**src/rtl/lmg_move_sequencer.sv**
```systemverilog
// Runs one legal-move generation pass, drains the packed move FIFO, and hands the
// valid moves one at a time to the search/eval consumer over a valid/ready handshake.
module lmg_move_sequencer #(
  parameter int unsigned SLOTS       = 8,
  parameter int unsigned MOVE_W      = 19,
  parameter int unsigned WORD_W      = 160,
  parameter int unsigned INV_BIT     = 18,
  parameter int unsigned COUNT_W     = 8,
  parameter int unsigned EMPTY_GUARD = 2
) (
  input  logic               clk,
  input  logic               reset,
  input  logic               start,
  output logic               gen_reset,
  input  logic               gen_done,
  input  logic               fifo_empty,
  input  logic [WORD_W-1:0]  fifo_q,
  output logic               fifo_rden,
  output logic               mv_valid,
  input  logic               mv_ready,
  output logic [6:0]         mv_flags,
  output logic [5:0]         mv_from,
  output logic [5:0]         mv_to,
  output logic [COUNT_W-1:0] mv_count,
  output logic               busy,
  output logic               pass_done
);

  localparam int unsigned PAY_W   = SLOTS * MOVE_W;
  localparam int unsigned IDX_W   = (SLOTS > 1) ? $clog2(SLOTS) : 1;
  localparam int unsigned GUARD_W = (EMPTY_GUARD > 1) ? $clog2(EMPTY_GUARD + 1) : 1;

  localparam logic [IDX_W-1:0]   LAST_IDX   = IDX_W'(SLOTS - 1);
  localparam logic [GUARD_W-1:0] GUARD_LAST = GUARD_W'(EMPTY_GUARD - 1);

  typedef enum logic [2:0] {
    S_IDLE,
    S_RST,
    S_WAIT,
    S_READ,
    S_LOAD,
    S_EMIT,
    S_FIN
  } state_t;

  state_t             r_state;
  logic [PAY_W-1:0]   r_word;
  logic [IDX_W-1:0]   r_idx;
  logic [GUARD_W-1:0] r_guard;
  logic [COUNT_W-1:0] r_count;
  logic               r_gen_reset;
  logic               r_rden;
  logic               r_busy;
  logic               r_pass_done;

  logic [MOVE_W-1:0]  w_slot;
  logic               w_inv;
  logic               w_emit;
  logic               w_take;
  logic               w_last;
  logic               w_unused_spare;

  // Spare bits above the packed slots carry nothing for this block.
  assign w_unused_spare = ^fifo_q[WORD_W-1:PAY_W];

  // Slot 0 sits in the MSBs of the payload.
  always_comb begin
    w_slot = '0;
    for (int unsigned k = 0; k < SLOTS; k++) begin
      if (r_idx == IDX_W'(k)) begin
        w_slot = r_word[(SLOTS-1-k)*MOVE_W +: MOVE_W];
      end
    end
  end

  assign w_inv  = w_slot[INV_BIT];
  assign w_emit = (r_state == S_EMIT);
  assign w_take = w_emit && (w_inv || mv_ready);
  assign w_last = (r_idx == LAST_IDX);

  always_ff @(posedge clk or negedge reset) begin
    if (!reset) begin
      r_state     <= S_IDLE;
      r_word      <= '0;
      r_idx       <= '0;
      r_guard     <= '0;
      r_count     <= '0;
      r_gen_reset <= 1'b1;
      r_rden      <= 1'b0;
      r_busy      <= 1'b0;
      r_pass_done <= 1'b0;
    end else begin
      case (r_state)
        S_IDLE: begin
          if (start) begin
            r_count <= '0;
            r_busy  <= 1'b1;
            r_state <= S_RST;
          end
        end
        S_RST: begin
          r_gen_reset <= 1'b0;
          r_guard     <= '0;
          r_state     <= S_WAIT;
        end
        S_WAIT: begin
          // gen_done can lead the final write; only a run of empty cycles ends the pass.
          if (!fifo_empty) begin
            r_guard <= '0;
            r_rden  <= 1'b1;
            r_state <= S_READ;
          end else if (gen_done) begin
            if (r_guard == GUARD_LAST) begin
              r_guard     <= '0;
              r_pass_done <= 1'b1;
              r_state     <= S_FIN;
            end else begin
              r_guard <= r_guard + 1'b1;
            end
          end else begin
            r_guard <= '0;
          end
        end
        S_READ: begin
          r_rden  <= 1'b0;
          r_state <= S_LOAD;
        end
        S_LOAD: begin
          r_word  <= fifo_q[PAY_W-1:0];
          r_idx   <= '0;
          r_state <= S_EMIT;
        end
        S_EMIT: begin
          if (w_take) begin
            if (!w_inv && (r_count != '1)) begin
              r_count <= r_count + 1'b1;
            end
            if (w_last) begin
              r_idx <= '0;
              if (!fifo_empty) begin
                r_rden  <= 1'b1;
                r_state <= S_READ;
              end else begin
                r_guard <= '0;
                r_state <= S_WAIT;
              end
            end else begin
              r_idx <= r_idx + 1'b1;
            end
          end
        end
        S_FIN: begin
          r_pass_done <= 1'b0;
          r_busy      <= 1'b0;
          r_gen_reset <= 1'b1;
          r_state     <= S_IDLE;
        end
        default: begin
          r_state <= S_IDLE;
        end
      endcase
    end
  end

  assign gen_reset = r_gen_reset;
  assign fifo_rden = r_rden;
  assign busy      = r_busy;
  assign pass_done = r_pass_done;
  assign mv_count  = r_count;
  assign mv_valid  = w_emit && !w_inv;
  assign mv_flags  = w_slot[18:12];
  assign mv_from   = w_slot[11:6];
  assign mv_to     = w_slot[5:0];

endmodule

```
**config.mk**
```make
export PLATFORM = ihp-sg13g2
export DESIGN_NAME = lmg_move_sequencer
export DESIGN_NICKNAME = d
export VERILOG_FILES = /design/src/rtl/lmg_move_sequencer.sv
export SDC_FILE = /design/constraint.sdc
export NUM_CORES = 1
export LEC_CHECK = 0
export BUFFER_PORTS_ARGS = -buffer_cell sg13g2_buf_2
export CORE_MARGIN = 22
export CORE_UTILIZATION = 45
export CTS_CLUSTER_DIAMETER = 50
export DETAILED_ROUTE_END_ITERATION = 7
export MAX_ROUTING_LAYER = Metal4
export PLACE_DENSITY = 0.74
export SLEW_MARGIN = 20
export SYNTH_ARGS = -nofsm -noshare
export SYNTH_HDL_FRONTEND = slang
export SYNTH_SLANG_ARGS = --single-unit
```
**constraint.sdc**
```tcl
create_clock -name clk -period 1.6 [get_ports clk]
set_input_delay 0.16 -clock clk [delete_from_list [all_inputs] [get_ports clk]]
set_output_delay 0.16 -clock clk [all_outputs]
set_load 0.01 [all_outputs]
```
* Word level (Yosys, flattened, before mapping)
Cells that the tools add are included.
** Storage, ports and cells
- Memories kept :: 0
- Flip-flop bits (word level) :: 172
- Memory bits (read-only) :: 0
- Output and inout port bits :: 32
- Bits in writable memories :: 0
- Input port bits :: 166
- Bits in latches :: 0
- Logic and storage cells :: 99
** Operators by class
- $mul :: 0
- Shift operators :: 0
- $lt $le $gt $ge :: 0
- Reductions and logical operators :: 21
- Muxes and demuxes :: 41
- Bitwise logic cells :: 0
- Divide/modulo/power cells :: 0
- Equality and inequality tests :: 25
- Add/sub/neg operators :: 3
** Operators by type and width (count)
- two-way mux 19 bit :: 8
- two-way mux 3 bit :: 8
- two-way mux 8 bit :: 3
- == test 3 bit, second input constant :: 7
- case mux 3 bit (6 select lines) :: 1
- case mux 8 bit (2 select lines) :: 1
- == test 3 x 2 -> 1 bit, second input constant :: 4
- two-way mux 2 bit :: 6
- AND reduction 4 bit :: 3
- != test 2 bit, second input constant :: 5
- nonzero test 2 bit :: 5
- adder 8 x 1 -> 8 bit, second input constant :: 1
- two-way mux 1 bit :: 8
- != test 8 bit, second input constant :: 1
- == test 3 x 1 -> 1 bit, second input constant :: 2
- logical NOT 3 bit :: 2
- != test 2 x 1 -> 1 bit, second input constant :: 3
- != test 3 bit, second input constant :: 2
- case mux 1 bit (2 select lines) :: 3
- case mux 2 bit (3 select lines) :: 1
- case mux 3 bit (2 select lines) :: 1
- nonzero test 3 bit :: 2
- AND reduction 5 bit :: 1
- AND reduction 2 bit :: 2
- 8 further kinds :: 10

* Depth between registers and ports, before layout
Gate-level depths: netlist (run 1).
- Depth in word-level cells :: 14
- Mapped depth :: 9
- Depth with buffers taken out :: 5

* Worst setup path before layout (run 1)
No wires, ideal clock.
- Kind :: reg-to-reg
- From :: register r_idx[0]
- To :: register r_idx[0]
- Clock period less this slack :: 1.182 ns
- Buffers on the path :: 2
- Setup time :: 0.128 ns
- Arrival time :: 1.054 ns
- Path slack :: 0.418 ns
- Cell stages (with the launch flop) :: 8
- Data required time :: 1.472 ns
- Path through :: dfrbpq_1 buf_16 mux2_1 a221oi_1 and2_1 buf_8 a21oi_2 o21ai_1
** Between the ends
- Cells in the longest elaborated chain, start to end :: 13
- Elaborated cells between the ends (all ways) :: 24
- Classes of those cells :: add/sub: 1; eq/ne: 8; mux: 11; reduce/logical: 4
** Ends and longest elaborated chain
- start, declared :: RTL line 48 : logic [IDX_W-1:0] r_idx;
- start signal, assigned :: RTL line 148 : r_idx <= r_idx + 1'b1;
- logical NOT 3 bit :: RTL line 70 : if (r_idx == IDX_W'(k)) begin
- two-way mux 19 bit (8 in series) :: RTL line 70
- logical OR 1 bit :: RTL line 78 : assign w_take = w_emit && (w_inv || mv_ready);
- logical AND 1 bit :: RTL line 78
- != test 2 x 1 -> 1 bit (no line)
- AND reduction 2 bit (no line)
Several ways; a longest one is shown, not always the timed one. The select of a mux whose other input is x is not followed.
A chain may end at the register's enable or synchronous reset.

* Worst setup path after layout (run 1)
- From :: register r_idx[2]
- To :: output port mv_to[0]
** Between the ends
- Cells in the longest elaborated chain, start to end :: 9
- Elaborated cells between the ends (all ways) :: 16
- Classes of those cells :: eq/ne: 7; mux: 8; reduce/logical: 1
** Ends and longest elaborated chain
- logical NOT 3 bit :: RTL line 70
- two-way mux 19 bit (7 in series) :: RTL line 70
- two-way mux 19 bit (*) :: RTL line 70
- end, declared :: RTL line 23 : output logic [5:0] mv_to,
Mark *: on every way between the ends. The rest lies on a longest branch, timed or not.

==> summary.md, run 1 <==
| Metric | Value |
|---|---|
| Metal2 wire length | 20800 um |
| Detailed Place HPWL | around 26000 um |
| Worst-Skew Late Latency | 370 ps |
| CTS tree | built |
| Hold crit path type | input pin to register |
| Hold depth | 3 |
| Number of well taps | 0 |
| Avg Cell Area, Syn | 23.6 sq um |
| Max Root-Sink Buffers | 3 |
| Sequential cell area fraction in the yosys report | between 50% and 60% |
| Post-Layout Cell Count | around 1.1k |
| Hold path endpoint | busy |
| Metal3 Routed Length | roughly 17000 um |
| Antenna cells | 0 |
| Fmax | 635 MHz |
| Gr usage total | between 10% and 20% |
| Endpoints failing setup | 0 |
| CP Launch Type | register |
| Number of global-route vias before repair | around 7.3k |
| Clock sink total | roughly 170 |
| Arr. time, crit path | 1410 ps |
| Starting DRT DRC Count | roughly 380 |
| Max-slew violations | 0 |
| DR vias | slightly below 7k |
| Initial antenna violation count | 0 |
| Total grt overflow | 0 |
| Pwr Density | approximately 960 mW/mm^2 |
| Post-Route Skew | around 4 ps |
| Pin count of the biggest net entering global routing | 17 |
| RePlAce Congestion | between 0.7 and 0.8 |
| Pleak | 893 nW |
| Cell taking the most area after synthesis | dfrbpq_1 |
| Clk pwr share | a little over a fifth |
| Hold path startpoint | start |
| R2r worst-path depth | 9 |
| RSZ-0062 raised after global routing | yes |
| Worst slew margin | around 90% |
| P_sw | 5.04 mW |
| Synth warn | 1 |
| Final-report hold violation count | 0 |
| I/O pins | 198 |
| Maximum VDD drop | 18.2 mV |
| Top layer in use | Metal4 |
| Design area | around 0.021 sq mm |
| First-pass GRT wire length | around 57000 um |
| Period utilization | 98.4% |
| Failing checks | max-fanout violations |
| Worst r2r src | r_idx[0] |
| Crit end category | output port |
| Synthesis-to-finish area growth | 46.0% |
| Placed insts | 866 |
| Core region area | between 0.03 and 0.04 sq mm |
| Cells after Synth | 620 |
| CP required | around 1400 ps |
| Wire per inst | between 30 and 40 um |
| Clock tree root buffer cell | buf_8 |
| WL final | 39000 um |
| Worst-path maximum fanout | 5 |
| Total iterations of the first detailed-routing run | 5 |
| Nets | approximately 1.3k |
| Yosys cell types | 28 |
| Die Height | 225 um |
| Cell Rows | 47 |
| Crit Path Category | register to output port |
| DRC viols | 0 |
| Worst R2R Setup Slack | around 100 ps |
| Antenna-violating nets left | 0 |
| Top post-synthesis cells by area | dfrbpq_1 (57%), mux2_1 (23%), mux4_1 (3.1%) |
| TritonCTS buffer count | 49 |
| Period minus WS final | between 1500 and 2000 ps |
| Metal4 wire len | approximately 1500 um |
| Top cell type's share of synthesized area | ~57% |
| Pins over their fanout limit | 1 |
| Max-cap viol count | 0 |
| Die width | ~220 um |
| Cell Area, Synth | roughly 0.015 sq mm |
| Avg Vias per Cell | between 6 and 7 |
| Initial core utilization | a little under half |
| Post-Syn Nets | 786 |
| Tightest Pin Transition | 247 ps |
| Placed inst area | 0.0167 sq mm |
| PortBufs | roughly 190 |
| Flop pwr share | a little under half |
| Fillers | approximately 1.3k |
| Sw frac | between 20% and 30% |
| Worst-path clk slew | approximately 30 ps |
| Multi-input gate area | 0.00566 sq mm |
| Number of synthesized register bits | 172 |
| Status | finished with violations |
| Register area | about 0.0084 sq mm |
| Logic gate share of total power | between 30% and 40% |
| Fin Setup TNS | 0 ps |
| R2R Path End | mv_count[3] |
| Die area | just over 0.05 sq mm |
| Fraction of layout cells with a size suffix above 1 | 26.6% |
| Power Internal | ~15 mW |
| H-tree levels | 5 |
## cells in the mapped netlist (all sizes together)
cell    count
and2       11
mux2      182
buf        47
dfrbpq    172
a21o        5
nor2       17
nand2      13
a21oi      17
a22oi      27
or2         1
inv        14
nand2b      4
a221oi     12
nor3        6
and4        2
or4         1
nand4       9
nand3      17
nor2b       8
o21ai      43
mux4       12
## area by class of cell
type	count	share of cell area, %
sequential	172	39.4
timing repair buffer	489	26.4
clock inverter	12	0.305
multi-input combinational	387	26.5
clock buffer	49	7.03
inverter	14	0.407
## worst max-delay path: stages, from the launching register on
cell and delay (ps):
dfrbpq_2 220, buf_8 100, buf_1 80, nor2_2 50, buf_8 90, a22oi_1 140, nand3_1 120, o21ai_1 70
inv_1 60, buf_2 100
## routing by layer
layer / global-route usage (%) / vias up
Metal1: - / 3436
Metal2: 25.2 / 3237
Metal3: 15.4 / 220
Metal4: 0.513 / 0
Metal5: - / -
## logic make-up (layout without fill, tap and decap cells)
kind of cell,count (synthesis),in the layout,synth area share (%)
simple gates,89,89,5.41
buf+inv,61,564,4.11
compound gates,104,104,7.37
mux,194,194,25.6
flops,172,172,57.5
## flip-flops by register name, summed over array words and instances (netlist names), 2 cells and up
register and flops:
mv_count 8, r_guard 2, r_idx 3, r_word 152, r_state 3
## cells in the final DEF, fill, tap and decap left out, drive strengths merged
master	instances
mux2	182
nand3	17
and4	2
or4	1
dfrbpq	172
o21ai	43
and2	11
nand4	9
a221oi	12
nand2	13
dlygate4sd3	153
nor2	17
a22oi	27
or2	1
buf	385
inv	26
nand2b	4
mux4	12
nor2b	8
a21o	5
nor3	6
a21oi	17
## power by group through the flow
| stage | Combinational [mW] | Clock [mW] | Sequential [mW] |
|---|---|---|---|
| 4_1_cts | 5.93 | 4.40 | 9.48 |
| 5_1_grt | 7.05 | 4.60 | 9.67 |
| 2_1_floorplan | 4.11 | 0 | 9.16 |
| 3_3_place_gp | 5.43 | 0 | 9.45 |
| 6_report | 6.60 | 4.41 | 9.51 |
| 3_5_place_dp | 5.51 | 0 | 9.50 |
## how the worst max path moves through the flow
stage / from / end / slack, ps / depth (start not counted)
final: r_idx[2] / mv_to[0] / 30 / 9
after global routing: r_idx[2] / mv_to[0] / -40 / 7
after CTS: r_idx[0] / mv_from[1] / -10 / 6
after detailed placement: r_idx[0] / mv_flags[2] / 160 / 5
after global placement: r_idx[0] / mv_flags[2] / 180 / 5
after floorplan: r_idx[0] / r_idx[0] / 420 / 7
## stage by stage
step / hold WS (ps) / utilization (%) / setup WS, ps / power [mW]
CTS: 12.8 / 65.4 / -13.8 / 19.8
global route: 12.1 / 66.9 / -44.3 / 21.3
global placement: 261 / 52.1 / 177 / 14.9
finish: 25.5 / 66.9 / 25.6 / 20.5
detailed placement: 264 / 52.1 / 165 / 15.0
floorplan: 246 / - / 418 / 13.3
## what timing repair did
action | 4_1_cts | 5_1_grt
hold buffers | 153 | 0
setup buffers | 3 | 40
gates resized for setup | 38 | 29
hold endpoints to repair | 155 | 0
pin swaps | 3 | 17
setup endpoints to repair | 20 | 19
No activity file was read; power rests on OpenSTA's default activity.
==> run 2, diff against run 1 <==
--- a/config.mk
+++ b/config.mk
@@ -12,6 +12,7 @@
 export DETAILED_ROUTE_END_ITERATION = 7
 export MAX_ROUTING_LAYER = Metal4
 export PLACE_DENSITY = 0.74
+export SETUP_SLACK_MARGIN = 0.2
 export SLEW_MARGIN = 20
 export SYNTH_ARGS = -nofsm -noshare
 export SYNTH_HDL_FRONTEND = slang
==> summary.md, run 2 (synthesized netlist as in run 1, its figures left out) <==
| Metric | Value |
|---|---|
| Clock tree root buffer cell | buf_8 |
| Worst-path clk slew | around 30 ps |
| Pins over their fanout limit | 1 |
| Metal2 wire length | 21200 um |
| Avg Vias per Cell | 6.06 |
| Antenna-violating nets left | 0 |
| Worst-path maximum fanout | 7 |
| Pleak | about 900 nW |
| Fraction of layout cells with a size suffix above 1 | 28.8% |
| Metal3 Routed Length | roughly 17000 um |
| Worst slew margin | ~90% |
| Die area | roughly 0.050 sq mm |
| Place WS | between 150 and 200 ps |
| Initial antenna violation count | 0 |
| Maximum VDD drop | 10.1 mV |
| Die width | ~220 um |
| TritonCTS buffer count | just under 50 |
| Placed inst area | approximately 0.017 sq mm |
| Die Height | about 220 um |
| Most common cell after layout, fill and taps aside | buf_2 |
| Period minus WS final | roughly 1600 ps |
| Max-cap viol count | 0 |
| Cell Rows | 47 |
| Tightest Pin Transition | between 200 and 250 ps |
| Number of global-route vias before repair | 7460 |
| Arr. time, crit path | between 1000 and 1500 ps |
| Post-Route Skew | between 4 and 5 ps |
| Hold slack | ~28 ps |
| Worst R2R Setup Slack | 140 ps |
| DRC viols | 0 |
| Core Util, Final | between 60% and 70% |
| Nets | approximately 1.3k |
| Pwr Density | ~960 mW/mm^2 |
| H-tree levels | 5 |
| Largest register FFs | ~150 |
| Pin count of the biggest net entering global routing | 17 |
| Hold crit path type | input pin to register |
| Clock sink total | between 150 and 200 |
| CP required | approximately 1400 ps |
| Core region area | 0.0320 sq mm |
| Total grt overflow | 0 |
| Register area | roughly 0.0084 sq mm |
| CP Launch Type | register |
| Max Root-Sink Buffers | 3 |
| Initial core utilization | a little under half |
| WL final | 39200 um |
| Metal4 wire len | roughly 1500 um |
| Antenna cells | 0 |
| Number of well taps | 0 |
| Wire per inst | 34.6 um |
| Final worst slack | between 30 and 40 ps |
| Gr usage total | 14.1% |
| Multi-input gate area | approximately 0.0057 sq mm |
| Detailed Place HPWL | approximately 26000 um |
| Fillers | ~1.3k |
| Total iterations of the first detailed-routing run | 4 |
| Crit Path Category | register to output port |
| Final-report hold violation count | 0 |
| Largest Register | r_word |
| Fmax | between 600 and 700 MHz |
| Period utilization | between 90 and 100% |
| I/O pins | between 150 and 200 |
| Most frequent cells in the layout | buf_2 (220), mux2_1 (182), dfrbpq_1 (169), dlygate4sd3_1 (153), buf_1 (92) |
| PortBufs | 189 |
| Failing checks | max-fanout violations |
| Starting DRT DRC Count | between 300 and 400 |
| Crit end category | output port |
| Max-slew violations | 0 |
| Design area | approximately 0.022 sq mm |
| Endpoints failing setup | 0 |
| Synthesis-to-finish area growth | 49.2% |
| Status | finished with violations |
| RSZ-0062 raised after global routing | yes |
| DR vias | 6867 |
| First-pass GRT wire length | 57900 um |
| CTS tree | built |
| Worst-Skew Late Latency | approximately 370 ps |
| RePlAce Congestion | 0.741 |
[run 2: critical path: stages (launching register included)]
cell	delay [ps]
dfrbpq_2	240
buf_8	110
buf_2	90
mux2_1	180
a22oi_1	110
a21o_1	130
o21ai_1	60
buf_2	100
[run 2: where the power goes]
group / total, mW / internal [mW] / switching [mW]
Sequential: 9.51 / 8.68 / 0.833
Combinational: 7.12 / 4.23 / 2.88
Clock: 4.41 / 2.99 / 1.42
[run 2: final cells by class]
cell class / count / share of cell area, %
sequential: 172 / 38.6
inverter: 14 / 0.415
clock buffer: 49 / 6.88
clock inverter: 12 / 0.299
multi-input combinational: 387 / 26.0
timing repair buffer: 500 / 27.9
[run 2: final timing paths]
kind	startpoint	depth (start not counted)	endpoint
worst max-delay path	r_idx[2]	7	mv_from[0]
worst min-delay path	start	3	busy
worst max register to register	r_idx[2]	13	mv_count[4]
worst min register to register	r_guard[1]	2	r_guard[1]
max in group asynchronous	reset	4	r_word[77]
min in group asynchronous	reset	1	r_word[84]
[run 2: through the flow]
stage | cells | setup TNS (ps) | total power, mW
floorplan | 620 | 0 | 13.3
global placement | 866 | 0 | 14.9
detailed placement | 866 | 0 | 15.0
CTS | 1117 | 0 | 20.5
global route | 1134 | -313 | 21.9
finish | 1134 | 0 | 21.0
[run 2: metal layers]
metal / up-vias / track usage [%] / share of wire (%)
Metal1: 3458 / - / -
Metal3: 176 / 15.4 / 42
Metal5: - / - / 0
Metal2: 3233 / 26.0 / 54
Metal4: 0 / 0.635 / 3.8
[run 2: repair_timing]
action | in CTS | in global routing
gates resized for setup | 80 | 25
hold buffers | 153 | 0
endpoints found under the setup margin | 23 | 77
hold endpoints to repair | 155 | 0
setup buffers | 37 | 17
pin swaps | 21 | 25
